$ cat config.mk
export PLATFORM = asap7
export DESIGN_NAME = sete_segmentos_multiplex_flat
export DESIGN_NICKNAME = d
export VERILOG_FILES = /design/src/rtl/sete_segmentos_multiplex_if.sv /design/src/rtl/sete_segmentos_multiplex.sv /design/src/flat_wrapper.sv
export SDC_FILE = /design/constraint.sdc
export NUM_CORES = 1
export LEC_CHECK = 0
export ABC_AREA = 1
export BUFFER_PORTS_ARGS = -buffer_cell BUFx4_ASAP7_75t_R
export CORE_MARGIN = 1
export CORE_UTILIZATION = 35
export CORNER = WC
export CTS_BUF_LIST = BUFx8_ASAP7_75t_R
export DETAILED_ROUTE_END_ITERATION = 7
export GPL_TIMING_DRIVEN = 0
export SYNTH_ARGS = -nofsm -noshare
export SYNTH_HDL_FRONTEND = slang
export SYNTH_SLANG_ARGS = --single-unit
$ cat constraint.sdc
# times in ps, capacitances in fF
create_clock -name clk -period 650 [get_ports clk]
set_clock_uncertainty 15 [all_clocks]
set_input_delay 195 -clock clk [delete_from_list [all_inputs] [get_ports clk]]
set_output_delay 195 -clock clk [all_outputs]
set_load 5 [all_outputs]
$ cat src/rtl/sete_segmentos_multiplex_if.sv
// Bus bundle for the multiplexed 7-segment driver.
// The master side supplies display data and masks. The slave side drives the display lines.
interface sete_segmentos_multiplex_if #(
  parameter int unsigned N_DIGITS = 4
);
  logic                    load;
  logic [4*N_DIGITS-1:0]   value;
  logic [N_DIGITS-1:0]     blank_mask;
  logic [N_DIGITS-1:0]     blink_mask;
  logic [6:0]              seg;
  logic [N_DIGITS-1:0]     an;
  logic                    frame_tick;

  modport master (
    output load, value, blank_mask, blink_mask,
    input  seg, an, frame_tick
  );

  modport slave (
    input  load, value, blank_mask, blink_mask,
    output seg, an, frame_tick
  );
endinterface

$ cat src/rtl/sete_segmentos_multiplex.sv
// Multiplexed 7-segment display driver.
// It latches N_DIGITS hex nibbles and scans one digit per SCAN_DIV clocks.
// The first clock of every slot is blanked to prevent ghosting.
// Each digit can be blanked permanently, or made to blink at a rate counted in frames.
module sete_segmentos_multiplex #(
  parameter int unsigned N_DIGITS   = 4,
  parameter int unsigned SCAN_DIV   = 1000,
  parameter int unsigned BLINK_DIV  = 250,
  parameter int unsigned ACTIVE_LOW = 0
) (
  input logic                      clk,
  input logic                      rst,
  sete_segmentos_multiplex_if.slave bus
);

  localparam int unsigned SW = (SCAN_DIV > 1) ? $clog2(SCAN_DIV) : 1;
  localparam int unsigned IW = (N_DIGITS > 1) ? $clog2(N_DIGITS) : 1;
  localparam int unsigned BW = (BLINK_DIV > 1) ? $clog2(BLINK_DIV) : 1;

  localparam logic [SW-1:0] ScanLast  = SW'(SCAN_DIV - 1);
  localparam logic [IW-1:0] IdxLast   = IW'(N_DIGITS - 1);
  localparam logic [BW-1:0] BlinkLast = BW'(BLINK_DIV - 1);

  localparam logic PhaseOn  = 1'b0;
  localparam logic PhaseOff = 1'b1;

  // Output polarity: XOR with this turns logical levels into pin levels.
  localparam logic Inv = (ACTIVE_LOW != 0);

  logic [SW-1:0]         scan_cnt;
  logic [IW-1:0]         idx;
  logic [BW-1:0]         blink_cnt;
  logic                  phase;
  logic [4*N_DIGITS-1:0] value_r;
  logic [N_DIGITS-1:0]   blank_r;
  logic [N_DIGITS-1:0]   blink_r;

  logic [6:0]            seg_q;
  logic [N_DIGITS-1:0]   an_q;
  logic                  frame_tick_q;

  logic                  scan_wrap;
  logic                  frame_wrap;
  logic                  blink_wrap;
  logic [3:0]            nib;
  logic                  lit;
  logic [6:0]            seg_n;
  logic [N_DIGITS-1:0]   an_n;

  function automatic logic [6:0] hex7(input logic [3:0] d);
    unique case (d)
      4'h0: hex7 = 7'h7E;
      4'h1: hex7 = 7'h30;
      4'h2: hex7 = 7'h6D;
      4'h3: hex7 = 7'h79;
      4'h4: hex7 = 7'h33;
      4'h5: hex7 = 7'h5B;
      4'h6: hex7 = 7'h5F;
      4'h7: hex7 = 7'h70;
      4'h8: hex7 = 7'h7F;
      4'h9: hex7 = 7'h7B;
      4'hA: hex7 = 7'h77;
      4'hB: hex7 = 7'h1F;
      4'hC: hex7 = 7'h4E;
      4'hD: hex7 = 7'h3D;
      4'hE: hex7 = 7'h4F;
      default: hex7 = 7'h47;
    endcase
  endfunction

  assign scan_wrap  = (scan_cnt == ScanLast);
  assign frame_wrap = scan_wrap && (idx == IdxLast);
  assign blink_wrap = (blink_cnt == BlinkLast);

  // Scan position and blink phase. The blink counter advances once per completed frame.
  always_ff @(posedge clk) begin
    if (rst) begin
      scan_cnt  <= '0;
      idx       <= '0;
      blink_cnt <= '0;
      phase     <= PhaseOn;
    end else begin
      scan_cnt <= scan_wrap ? '0 : scan_cnt + 1'b1;
      if (scan_wrap) begin
        idx <= (idx == IdxLast) ? '0 : idx + 1'b1;
      end
      if (frame_wrap) begin
        blink_cnt <= blink_wrap ? '0 : blink_cnt + 1'b1;
        if (blink_wrap) begin
          phase <= ~phase;
        end
      end
    end
  end

  // Latched display data. All digits start blanked, so the display stays dark until the first load.
  always_ff @(posedge clk) begin
    if (rst) begin
      value_r <= '0;
      blank_r <= '1;
      blink_r <= '0;
    end else if (bus.load) begin
      value_r <= bus.value;
      blank_r <= bus.blank_mask;
      blink_r <= bus.blink_mask;
    end
  end

  // Logical (active-high) drive for the current scan state. Slot cycle 0 is always dark.
  always_comb begin
    nib   = value_r[4*idx +: 4];
    lit   = !blank_r[idx] && !(blink_r[idx] && (phase == PhaseOff));
    seg_n = '0;
    an_n  = '0;
    if ((scan_cnt != '0) && lit) begin
      seg_n     = hex7(nib);
      an_n[idx] = 1'b1;
    end
  end

  // Output registers. Polarity is applied here, so reset drives the pins to the dark level.
  always_ff @(posedge clk) begin
    if (rst) begin
      seg_q        <= {7{Inv}};
      an_q         <= {N_DIGITS{Inv}};
      frame_tick_q <= 1'b0;
    end else begin
      seg_q        <= seg_n ^ {7{Inv}};
      an_q         <= an_n ^ {N_DIGITS{Inv}};
      frame_tick_q <= frame_wrap;
    end
  end

  assign bus.seg        = seg_q;
  assign bus.an         = an_q;
  assign bus.frame_tick = frame_tick_q;

endmodule
$ cat src/flat_wrapper.sv
// flat-port wrapper written by rule: the top's interface ports become plain ports
module sete_segmentos_multiplex_flat 
#(
  parameter int unsigned N_DIGITS   = 4,
  parameter int unsigned SCAN_DIV   = 1000,
  parameter int unsigned BLINK_DIV  = 250,
  parameter int unsigned ACTIVE_LOW = 0
)
  (clk, rst, bus_load, bus_value, bus_blank_mask, bus_blink_mask, bus_seg, bus_an, bus_frame_tick);
  sete_segmentos_multiplex_if #(.N_DIGITS(N_DIGITS)) bus_i ();
  input logic clk;
  input logic rst;
  input wire logic [$bits(bus_i.load)-1:0] bus_load;
  input wire logic [$bits(bus_i.value)-1:0] bus_value;
  input wire logic [$bits(bus_i.blank_mask)-1:0] bus_blank_mask;
  input wire logic [$bits(bus_i.blink_mask)-1:0] bus_blink_mask;
  output wire logic [$bits(bus_i.seg)-1:0] bus_seg;
  output wire logic [$bits(bus_i.an)-1:0] bus_an;
  output wire logic [$bits(bus_i.frame_tick)-1:0] bus_frame_tick;
  assign bus_i.load = bus_load;
  assign bus_i.value = bus_value;
  assign bus_i.blank_mask = bus_blank_mask;
  assign bus_i.blink_mask = bus_blink_mask;
  assign bus_seg = bus_i.seg;
  assign bus_an = bus_i.an;
  assign bus_frame_tick = bus_i.frame_tick;
  sete_segmentos_multiplex #(.N_DIGITS(N_DIGITS), .SCAN_DIV(SCAN_DIV), .BLINK_DIV(BLINK_DIV), .ACTIVE_LOW(ACTIVE_LOW)) u_core (.clk(clk), .rst(rst), .bus(bus_i));
endmodule
== Yosys cells after proc, flatten, opt, wreduce, memory -nomap -nowiden ==
Memory sizes are Yosys's and may differ from the RTL's. A register that Yosys moved wholly into a read port is not among the register bits.
Cells that the tools add are included.

* Bits in registers: 50
* Memory bits (read-only): 112
* Output and inout port bits: 12
* Memories: 1

{| class="wikitable"
|+ Memories
! memory !! words !! width !! read ports !! clocked after memory_dff !! wr ports !! line !! text
|-
| (name not given) || 16 || 7 || 1 || 1 || 0 || sete_segmentos_multiplex.sv:51 || <nowiki>unique case (d)</nowiki>
|}

* Add/subtract/negate cells: 3
* $lt $le $gt $ge: 2
* Equality and inequality tests: 3
* Shift-type cells: 1
* Muxes and demuxes: 8
* Bitwise operators: 2
* Reduce and logical (&&, ||, !) cells: 11

{| class="wikitable"
|+ Operators by type and width
! kind !! number
|-
| $shiftx A16 B5 Y4 || 1
|-
| $add A10 B1 Y10 const B || 1
|-
| $eq A10 B10 Y1 const B || 1
|-
| $reduce_bool A10 Y1 || 1
|-
| $add A8 B1 Y8 const B || 1
|-
| $eq A8 B8 Y1 const B || 1
|-
| $mux W8 || 1
|-
| $logic_and A1 B1 Y1 || 5
|-
| $bmux W1 S2 || 2
|-
| $reduce_or A2 Y1 || 2
|-
| $lt A2 B3 Y1 const B || 1
|-
| $mux W1 || 3
|-
| $add A2 B1 Y2 const B || 1
|-
| $demux W1 S2 || 1
|-
| $eq A2 B2 Y1 const B || 1
|-
| $ge A2 B1 Y1 const B || 1
|-
| $logic_not A1 Y1 || 2
|-
| $mux W2 || 1
|-
| $not A1 Y1 || 2
|-
| $reduce_and A2 Y1 || 1
|}

== Longest topological paths before layout ==
Gate-level depths: netlist (run 1).

* Depth after elaboration: 8
* Depth in mapped cells: 11
* Mapped depth without buffers: 9

== Least setup slack after synthesis (run 1) ==
Ideal clock, no wire load.

* Kind: input-to-reg
* Start point: input rst
* End point: register u_core.seg_q[0] (netlist: u_core.bus.seg[0])
* Library setup time: 30.0 ps
* Arrival: 419.1 ps
* Setup slack: 186.0 ps
* Cell stages on the path: 7
* Path buffers: 1
* Cell sequence: BUFx2 > INVx1 > OA21x2 > NAND2x1 > NOR3x2 > INVx3 > AOI21x1

* Longest elaborated chain between the ends: 1

{| class="wikitable"
|+ Ends and longest elaborated chain
! element !! line !! text
|-
| start, declared || flat_wrapper.sv:12 || <nowiki>input logic rst;</nowiki>
|-
| $reduce_or A2 Y1 (no line) || -- ||
|-
| end, declared || sete_segmentos_multiplex.sv:38 || <nowiki>logic [6:0] seg_q;</nowiki>
|}

Every way passes these cells.
A chain may end at the register's enable or synchronous reset.

==> metrics.yaml, run 1 <==
status: "complete, no violations"
fmax_ghz: 2.30
cts_buffers: 9
clock_path_buffers: 2
clk_latency_ps: 74
path_common_cell: "BUFx2"
gp_congestion: 0.512
synth.avg_cell_area_um2: 0.126
die_y_um: 13.6
maxSlewHeadroom: 0.651
synthArstFlopShare: 0
synth_commonest_cells: "57 x DFFHQNx1, 47 x INVx1, 42 x NOR2x1, 34 x NAND2x1, 29 x AOI21x1"
combinationalPowerShare: 0.134
dp.cells: 492
rsz0062_at_grt: "false"
setup.worst_path.end_class: "flip-flop"
hold_buffers: 0
slew_violations: 0
cap_violations: 0
p_int_mw: 0.138
path_clk_slew_ps: 21
min_period_ps: 434
port_buffers: 37
p_total_mw: 0.188
synth_cells: 371
ys_seq_area_frac: 0.356
critPathTopFamily: "buffers and inverters"
cp.required_ps: 703
cts_max_level: 3
ir_worst_vdd_mv: 1.09
fin_nets: 446
via_per_inst: 5.78
grt_pass1_wl_um: 1350
tns_ps: 0
postCtsSetupBuffers: 0
rows: 42
finalSetupViolations: 0
cp.arrival_ps: 487
synth.most_common_cell: "DFFHQNx1"
grt_usage: 0.0582
p_per_area_mw_per_mm2: 3410
power_leakage_nw: 708
die_area_um2: 184
gr-total-overflow: 0
synth.distinct_cells: 29
critPathSlowestCell: "BUFx2"
hp-class: "reg -> reg"
fin_ws_ps: 216
cp_max_fo: 10
synthToLayoutAreaGrowth_pct: 17.9
cts_tree: "done"
stdcell_count: 508
synth.net_count: 398
grt_max_degree: 12
io_pins: 39
worst_pin_slew_ps: 112
synth.top_cell.area_share: 0.356
crit_type: "in -> reg"
dp_slack_ps: 138
cts.sinks: 57
seq_power_share: 0.467
crit_buf_inv: 4
grt_pass1_vias: 2955
diodes: 0
synth_top_cells_by_area: "DFFHQNx1 36%, NOR2x1 7.9%, AOI21x1 7.2%, NAND2x1 6.4%, OAI21x1 6.2%"
wl_per_cell_um: 1.55
dr.first_iter.drc_count: 51
num_vias: 2938
final.fill_count: 659
utilization: 0.422
multi_input_area_um2: 24.9
finalCritPeriodShare: 0.668
coreArea_um2: 130
cp-start-kind: "primary input"
p_clk_frac: 0.400
cpPeakStageDelay_ps: 83
synth-seq-cells: 57
netlist_area_um2: 46.7
dp_hpwl_um: 596
start_util: 0.358
die_w_um: 13.6
wl_um: 788
yosysWarnings: 1
dr.pass1.iters: 3
clockRootBuffer: "BUFx8"
drc: 0
synth_top_flop_cell: "DFFHQNx1"
hold_viol_final: 0
drive_gt1_frac: 0.342
regArea_um2: 16.6
swShare: 0.263
synth_top_area_cell: "DFFHQNx1"
cts_resized: 0
p_switching_mw: 0.0494
crit_chain: "BUFx4, INVx1, BUFx2, NAND2x1, OA211x2, BUFx2"
detail-route-antenna-nets: 0
[power by group through the flow]
stage	clock (mW)	sequential (mW)	combinational, mW
4_1_cts	0.0768	0.0877	0.0254
3_3_place_gp	0	0.0903	0.0252
6_report	0.0752	0.0877	0.0251
3_5_place_dp	0	0.0903	0.0253
5_1_grt	0.0802	0.0879	0.0266
2_1_floorplan	0	0.0900	0.0195
[final timing paths]
check                                       start           endpoint  slack, ps  cells past startpoint
worst min register to register  u_core.blank_r[1]  u_core.blank_r[1]         62                      1
worst max-delay path                     bus_load  u_core.blink_r[1]        216                      6
worst max register to register      u_core.idx[1]  u_core.bus.seg[3]        225                      8
worst min-delay path            u_core.blank_r[1]  u_core.blank_r[1]         62                      1
[area by class of cell]
cell class	instances	area share
sequential	57	0.302
clock buffer	9	0.0286
clock inverter	7	0.0101
inverter	52	0.0458
timing repair buffer	37	0.0686
multi-input combinational	233	0.452
buffer	29	0.0492
tap	84	0.0445
[logic make-up after synthesis]
group	synth area share
xor+xnor	0.0172
buf+inv	0.112
flops	0.356
simple gates	0.276
compound gates	0.240
[worst register-to-register path: cells and delay by family (launching register included)]
family / cells / stage delay, ps
buffers and inverters: 2 / 89
AOI/OAI and AO/OA: 2 / 59
and+or+nand+nor: 4 / 145
DFF: 1 / 98
[per-stage QoR]
step	instance area [um2]	hold slack, ps
5_1_grt	55.1	63.0
4_1_cts	55.1	62.2
3_3_place_gp	53.0	62.6
6_report	55.1	62.0
3_5_place_dp	53.0	61.9
2_1_floorplan	46.7	58.7
[metal layers]
metal | wire (um) | GRT usage | vias to the layer above
M1 | - | - | 1280
M2 | 351 | 0.130 | 1541
M3 | 359 | 0.109 | 85
M4 | 40 | 0.0188 | 32
M5 | 36 | 0.0291 | 0
M6 | 0 | 0 | 0
M7 | 0 | 0 | -
[flip-flops by register name (all words and copies together), names as in the netlist]
signal / count
u_core.idx: 2
u_core.scan_cnt: 10
u_core.value_r: 16
u_core.phase: 1
u_core.bus.frame_tick: 1
u_core.blink_cnt: 8
u_core.bus.seg: 7
u_core.blank_r: 4
u_core.bus.an: 4
u_core.blink_r: 4
[layout by cell type, fill, tap and decap left out, types with 3 or more instances in the layout]
| cell type | count |
|---|---|
| BUFx2 | 24 |
| NOR2x1 | 42 |
| NAND3x1 | 10 |
| INVx3 | 4 |
| BUFx4 | 37 |
| NAND2x2 | 3 |
| INVx1 | 47 |
| OAI21x1 | 25 |
| AND2x2 | 11 |
| AO21x1 | 14 |
| DFFHQNx1 | 57 |
| NOR2x2 | 6 |
| OA211x2 | 15 |
| NAND2x1 | 34 |
| XOR2x2 | 5 |
| BUFx8 | 9 |
| BUFx6f | 3 |
| INVx4 | 4 |
| NOR3x1 | 3 |
| OA21x2 | 16 |
| AOI21x1 | 29 |
| AND3x1 | 12 |
No activity file was read; power rests on OpenSTA's default activity.
==> inputs of run 2 (changes only) <==
- clock period: 650 -> 414 ps (I/O delays scaled with it)
==> metrics.yaml, run 2 (synthesis results as in run 1) <==
hold_viol_final: 0  # unchanged
cts_buffers: 9  # unchanged
crit_chain: "BUFx12, BUFx6f, NOR2x2, OAI21x1, NAND2x1, BUFx6f, OAI21x1, OAI21x1, NOR2x1, NOR2x2"  # was BUFx4, INVx1, BUFx2, NAND2x1, OA211x2, BUFx2
fin_hold_ws_ps: 62.0  # about the same
p_clk_frac: 0.398  # was 0.400
rows: 42  # unchanged
status: "complete, no violations"  # unchanged
path_clk_slew_ps: 22  # was 21 ps
p_per_area_mw_per_mm2: 5190  # was 3410 mW/mm2
wl_per_cell_um: 1.52  # was 1.55 um
cp_max_fo: 8  # was 10
r2r_start: "u_core.idx[0]"  # was u_core.idx[1]
fin_nets: 467  # was 446
regArea_um2: 16.6  # unchanged
port_buffers: 37  # unchanged
diodes: 0  # unchanged
fin_ws_ps: 7.46  # was 216 ps
combinationalPowerShare: 0.139  # was 0.134
p_switching_mw: 0.0785  # was 0.0494 mW
die_area_um2: 184  # unchanged
dp_slack_ps: -27.7  # was 138 ps
hp-class: "reg -> reg"  # unchanged
utilization: 0.439  # was 0.422
wl_m2_um: 347  # was 351 um
gp_congestion: 0.512  # unchanged
reg_top3: "u_core.value_r: 16 flops, u_core.scan_cnt: 10 flops, u_core.blink_cnt: 8 flops"  # unchanged
cpPeakStageDelay_ps: 80  # was 83 ps
rsz0062_at_grt: "true"  # was false
hold_buffers: 0  # unchanged
cp.required_ps: 455  # was 703 ps
detail-route-antenna-nets: 0  # unchanged
dr.first_iter.drc_count: 51  # unchanged
via_per_inst: 5.69  # was 5.78
largest-register: "u_core.value_r"  # unchanged
dr.pass1.iters: 3  # unchanged
dp.cells: 492  # unchanged
finalSetupViolations: 0  # unchanged
grt_usage: 0.0585  # was 0.0582
dp_hpwl_um: 596  # unchanged
cts_tree: "done"  # unchanged
cp-start-kind: "flip-flop"  # was primary input
hold_depth: 1  # unchanged
holdCritStartpoint: "u_core.blank_r[1]"  # unchanged
path_common_cell: "OAI21x1"  # was BUFx2
layout_commonest_cell: "DFFHQNx1"  # unchanged
io_pins: 39  # unchanged
min_to: "u_core.blank_r[1]"  # unchanged
clk_latency_ps: 74  # about the same
cts_max_level: 3  # unchanged
fmax_ghz: 2.46
stdcell_count: 529  # was 508
gr-total-overflow: 0  # unchanged
maxSlewHeadroom: 0.652  # was 0.651
dr_wl_m3_um: 375  # was 359 um
crit_type: "reg -> reg"  # was in -> reg
coreArea_um2: 130  # unchanged
critPathSlowestCell: "DFFHQNx1"  # was BUFx2
final_cell_mix: "57 x DFFHQNx1, 47 x INVx1, 37 x BUFx2, 37 x NOR2x1, 37 x BUFx4"  # was 57 x DFFHQNx1, 47 x INVx1, 42 x NOR2x1, 37 x BUFx4, 34 x NAND2x1
worst_pin_slew_ps: 111  # was 112 ps
ir_worst_vdd_mv: 1.76  # was 1.09 mV
largest_register_ffs: 16  # unchanged
clock_path_buffers: 2  # unchanged
wl_um: 802  # was 788 um
slew_violations: 0  # unchanged
grt_pass1_vias: 2975  # was 2955
min_period_ps: 407
die_w_um: 13.6  # unchanged
finalCritPeriodShare: 0.982
grt_max_degree: 12  # unchanged
power_leakage_nw: 760  # was 708 nW
grt_pass1_wl_um: 1350  # about the same
drive_gt1_frac: 0.387  # was 0.342
reg2reg_depth: 10  # was 8
drc: 0  # unchanged
cp.arrival_ps: 447  # was 487 ps
cts.sinks: 57  # unchanged
wl_m4_um: 44  # was 40 um
setup.worst_path.end_class: "flip-flop"  # unchanged
synthToLayoutAreaGrowth_pct: 22.5  # was 17.9%
rr_endpoint: "u_core.bus.seg[3]"  # unchanged
final.fill_count: 666  # was 659
seq_power_share: 0.464  # was 0.467
swShare: 0.264  # was 0.263
multi_input_area_um2: 25.2  # was 24.9 um2
clockRootBuffer: "BUFx8"  # unchanged
r2r_slack_ps: 7  # was 225 ps
start_util: 0.358  # unchanged
p_int_mw: 0.218  # was 0.138 mW
cap_violations: 0  # unchanged
num_vias: 3009  # was 2938
die_y_um: 13.6  # unchanged
run 2: how the worst max path moves through the flow:
| stage | start | end | slack, ps | depth (start not counted) |
|---|---|---|---|---|
| 2_1_floorplan | u_core.idx[0] | u_core.bus.seg[3] | 14 | 11 |
| 3_3_place_gp | bus_load | u_core.blink_r[0] | -24 | 6 |
| 3_5_place_dp | bus_load | u_core.blink_r[1] | -28 | 6 |
| 4_1_cts | u_core.idx[0] | u_core.bus.seg[3] | -6 | 11 |
| 5_1_grt | u_core.idx[0] | u_core.bus.seg[3] | -7 | 10 |
| 6_report | u_core.idx[0] | u_core.bus.seg[3] | 7 | 10 |
run 2: per-layer routing:
| layer | vias up | share of wire | global-route usage |
|---|---|---|---|
| M3 | 86 | 0.47 | 0.110 |
| M2 | 1570 | 0.43 | 0.130 |
| M1 | 1322 | - | - |
| M5 | 0 | 0.042 | 0.0291 |
| M4 | 31 | 0.055 | 0.0188 |
| M6 | 0 | 0 | 0 |
| M7 | - | 0 | 0 |
run 2: per-stage QoR:
stage                     power, mW  cell area [um2]  TNS, ps
after floorplan               0.172             46.7        0
after global placement        0.181             53.0     -412
after detailed placement      0.181             53.0     -443
after CTS                     0.298             55.7    -5.59
after global routing          0.307             57.2    -9.84
final                         0.297             57.2        0
run 2: cell type report:
type	count	area share
multi-input cells	233	0.441
clock buffers	9	0.0275
flip-flops and latches	57	0.290
clock inverters	7	0.00968
repair buffers	59	0.102
inverters	52	0.0443
plain buffers	28	0.0425
well taps	84	0.0428
run 2: repair_timing:
item                                    CTS  global route
pin swaps                                 2             3
cloned                                    0             1
gates resized for setup                   2            10
endpoints found under the setup margin   12            20
setup buffers                             4            17
run 2: critical path: cells and delay by family (launching register included):
| kind | cells | cell delay [ps] |
|---|---|---|
| buffers and inverters | 3 | 120 |
| and+or+nand+nor | 4 | 99 |
| DFF | 1 | 80 |
| AOI/OAI and AO/OA | 3 | 69 |
run 2: power by group through the flow:
stage / Combinational, mW / Sequential (mW) / Clock, mW
2_1_floorplan: 0.0304 / 0.141 / 0
3_3_place_gp: 0.0392 / 0.142 / 0
3_5_place_dp: 0.0395 / 0.142 / 0
4_1_cts: 0.0402 / 0.138 / 0.121
5_1_grt: 0.0435 / 0.138 / 0.126
6_report: 0.0411 / 0.138 / 0.118
==> inputs of run 3 (changes only) <==
- ABC_AREA: 1 -> unset
==> metrics.yaml, run 3 <==
crit_type: "reg -> reg"  # unchanged
synth.avg_cell_area_um2: 0.132  # was 0.126 um2
grt_max_degree: 11  # was 12
cp.required_ps: 468  # was 455 ps
port_buffers: 37  # unchanged
maxSlewHeadroom: 0.730  # was 0.652
tns_ps: -209  # was 0 ps
die_area_um2: 169  # was 184 um2
grt_pass1_vias: 2960  # was 2975
slew_violations: 0  # unchanged
crit_buf_inv: 1  # was 3
clockRootBuffer: "BUFx8"  # unchanged
final_cell_mix: "57 x DFFHQNx1, 54 x BUFx2, 40 x NAND2x1, 37 x BUFx4, 32 x OA211x2"  # was 57 x DFFHQNx1, 47 x INVx1, 37 x BUFx2, 37 x NOR2x1, 37 x BUFx4
wl_m4_um: 62  # was 44 um
status: "finished, violations left"  # was complete, no violations
crit_chain: "OR5x1, OR4x1, OR5x1, BUFx3, OR3x1, AND3x2"  # was BUFx12, BUFx6f, NOR2x2, OAI21x1, NAND2x1, BUFx6f, OAI21x1, OAI21x1, NOR2x1, NOR2x2
layout_commonest_cell: "DFFHQNx1"  # unchanged
dr.pass1.iters: 3  # unchanged
clk_latency_ps: 74  # about the same
ir_worst_vdd_mv: 2.17  # was 1.76 mV
via_per_inst: 6.01  # was 5.69
start_util: 0.358  # about the same
swShare: 0.222  # was 0.264
synth_commonest_cells: "57 x DFFHQNx1, 43 x NAND2x1, 37 x BUFx2, 32 x OA211x2, 22 x INVx1"  # was 57 x DFFHQNx1, 47 x INVx1, 42 x NOR2x1, 34 x NAND2x1, 29 x AOI21x1
drive_gt1_frac: 0.542  # was 0.387
synth-seq-cells: 57  # unchanged
finalSetupViolations: 13  # was 0
io_pins: 39  # unchanged
fin_nets: 435  # was 467
p_clk_frac: 0.413  # was 0.398
dr.first_iter.drc_count: 102  # was 51
num_vias: 2961  # was 3009
p_switching_mw: 0.0681  # was 0.0785 mW
power_leakage_nw: 798  # was 760 nW
reg_top3: "u_core.value_r: 16 flops, u_core.scan_cnt: 10 flops, u_core.blink_cnt: 8 flops"  # unchanged
synth.distinct_cells: 30  # was 29
wl_um: 804  # was 802 um
r2r_start: "u_core.scan_cnt[0]"  # was u_core.idx[0]
combinationalPowerShare: 0.139  # about the same
diodes: 0  # unchanged
cts_buffers: 9  # unchanged
synth.net_count: 348  # was 398
grt_usage: 0.0611  # was 0.0585
grt_pass1_wl_um: 1330  # was 1350 um
drc: 0  # unchanged
hp-class: "in -> reg"  # was reg -> reg
finalCritPeriodShare: 1.08  # was 0.982
clock_path_buffers: 2  # unchanged
min_period_ps: 445  # was 407 ps
synth_top_flop_cell: "DFFHQNx1"  # unchanged
synth.top_cell.area_share: 0.393  # was 0.356
netlist_area_um2: 42.3  # was 46.7 um2
largest_register_ffs: 16  # unchanged
yosysWarnings: 1  # unchanged
startpoint: "u_core.scan_cnt[0]"  # was u_core.idx[0]
wl_m2_um: 341  # was 347 um
hold_buffers: 0  # unchanged
holdCritStartpoint: "rst"  # was u_core.blank_r[1]
seq_power_share: 0.449  # was 0.464
stdcell_count: 493  # was 529
path_clk_slew_ps: 20  # was 22 ps
fin_ws_ps: -31.4  # was 7.46 ps
placed_cell_area_um2: 48.6  # was 53.0 um2
wl_per_cell_um: 1.63  # was 1.52 um
cts_max_level: 3  # unchanged
worst_pin_slew_ps: 86.4  # was 111 ps
rows: 40  # was 42
synth_top_cells_by_area: "DFFHQNx1 39%, NAND2x1 8.9%, OA211x2 8.8%, BUFx2 6.4%, AND2x2 4.3%"  # was DFFHQNx1 36%, NOR2x1 7.9%, AOI21x1 7.2%, NAND2x1 6.4%, OAI21x1 6.2%
cts_tree: "done"  # unchanged
die_w_um: 13.0  # was 13.6 um
setup.worst_path.end_class: "flip-flop"  # unchanged
cp_max_fo: 4  # was 8
synthArstFlopShare: 0  # unchanged
failed_checks: "setup timing"
critPathTopFamily: "simple AND/OR/NAND/NOR gates"  # was buffers and inverters
fin_hold_ws_ps: 71.7  # was 62.0 ps
hold_viol_final: 0  # unchanged
final_cell_area_um2: 55.9  # was 57.2 um2
die_y_um: 13.0  # was 13.6 um
rsz0062_at_grt: "true"  # unchanged
detail-route-antenna-nets: 0  # unchanged
dr_wl_m3_um: 377  # was 375 um
critPathSlowestCell: "OR5x1"  # was DFFHQNx1
cp-start-kind: "flip-flop"  # unchanged
synth_cells: 321  # was 371
dp.cells: 438  # was 492
path_common_cell: "OR5x1"  # was OAI21x1
ys_seq_area_frac: 0.393  # was 0.356
cts.sinks: 57  # unchanged
largest-register: "u_core.value_r"  # unchanged
gp_congestion: 0.525  # was 0.512
synthToLayoutAreaGrowth_pct: 32.0  # was 22.5%
cp.arrival_ps: 500  # was 447 ps
synth.most_common_cell: "DFFHQNx1"  # unchanged
coreArea_um2: 118  # was 130 um2
gr-total-overflow: 0  # unchanged
p_per_area_mw_per_mm2: 5490  # was 5190 mW/mm2
cpPeakStageDelay_ps: 87  # was 80 ps
fmax_ghz: 2.25  # was 2.46 GHz
dp_hpwl_um: 552  # was 596 um
p_int_mw: 0.238  # was 0.218 mW
cap_violations: 0  # unchanged
synth_top_area_cell: "DFFHQNx1"  # unchanged
-- run 3: changes by cell type after synthesis, sizes merged, moves of 9 or more --
cell | previous run | this run
OR2 | 0 | 14
BUF | 29 | 40
NOR2 | 48 | 5
NAND3 | 10 | 0
OA211 | 15 | 32
OR3 | 2 | 12
INV | 52 | 22
AOI21 | 29 | 3
OAI21 | 25 | 6
OA21 | 16 | 1
AND2 | 12 | 21
-- run 3: cell families after synthesis --
group                    share of synthesized area
AO/OA/AOI/OAI                                0.217
XOR/XNOR                                    0.0303
adder cells (fa/ha/maj)                    0.00310
buffers and inverters                       0.0940
flip-flops                                   0.393
AND/OR/NAND/NOR                              0.263
-- run 3: stage by stage --
stage	total power, mW	util	setup slack, ps
2_1_floorplan	0.170	-	-68.0
3_3_place_gp	0.179	0.410	-87.5
3_5_place_dp	0.179	0.410	-91.7
4_1_cts	0.307	0.465	-37.2
5_1_grt	0.314	0.472	-45.8
6_report	0.307	0.472	-31.4
-- run 3: worst paths after layout --
check | depth (start not counted) | slack [ps] | endpoint
worst min-delay path | 2 | 72 | u_core.idx[1]
worst max register to register | 6 | -31 | u_core.blink_cnt[7]
worst min register to register | 2 | 86 | u_core.blank_r[2]
worst max-delay path | 6 | -31 | u_core.blink_cnt[7]
-- run 3: area by class of cell --
cell class,instances,area [um2]
inverters,22,1.05
fillers,620,62.5
multi-input cells,202,22.4
plain buffers,34,3.08
clock buffers,12,2.10
clock inverters,4,0.219
flip-flops and latches,57,16.6
well taps,80,2.33
repair buffers,82,8.08
-- run 3: per-layer routing --
layer | track usage | part of all wire | up-vias
M1 | - | - | 1265
M2 | 0.136 | 0.42 | 1570
M3 | 0.116 | 0.47 | 105
M4 | 0.0237 | 0.077 | 21
M5 | 0.0245 | 0.030 | 0
M6 | 0 | 0 | 0
M7 | 0 | 0 | -
-- run 3: timing repair --
item / CTS / global route
gates resized for setup: 37 / 16
pin swaps: 31 / 20
setup buffers: 39 / 6
endpoints found under the setup margin: 19 / 19
gates cloned: 3 / 0
-- run 3: power groups by stage --
stage	logic, mW	clock network, mW	registers, mW
2_1_floorplan	0.0288	0	0.141
3_3_place_gp	0.0369	0	0.142
3_5_place_dp	0.0372	0	0.142
4_1_cts	0.0415	0.128	0.138
5_1_grt	0.0446	0.132	0.138
6_report	0.0425	0.126	0.138
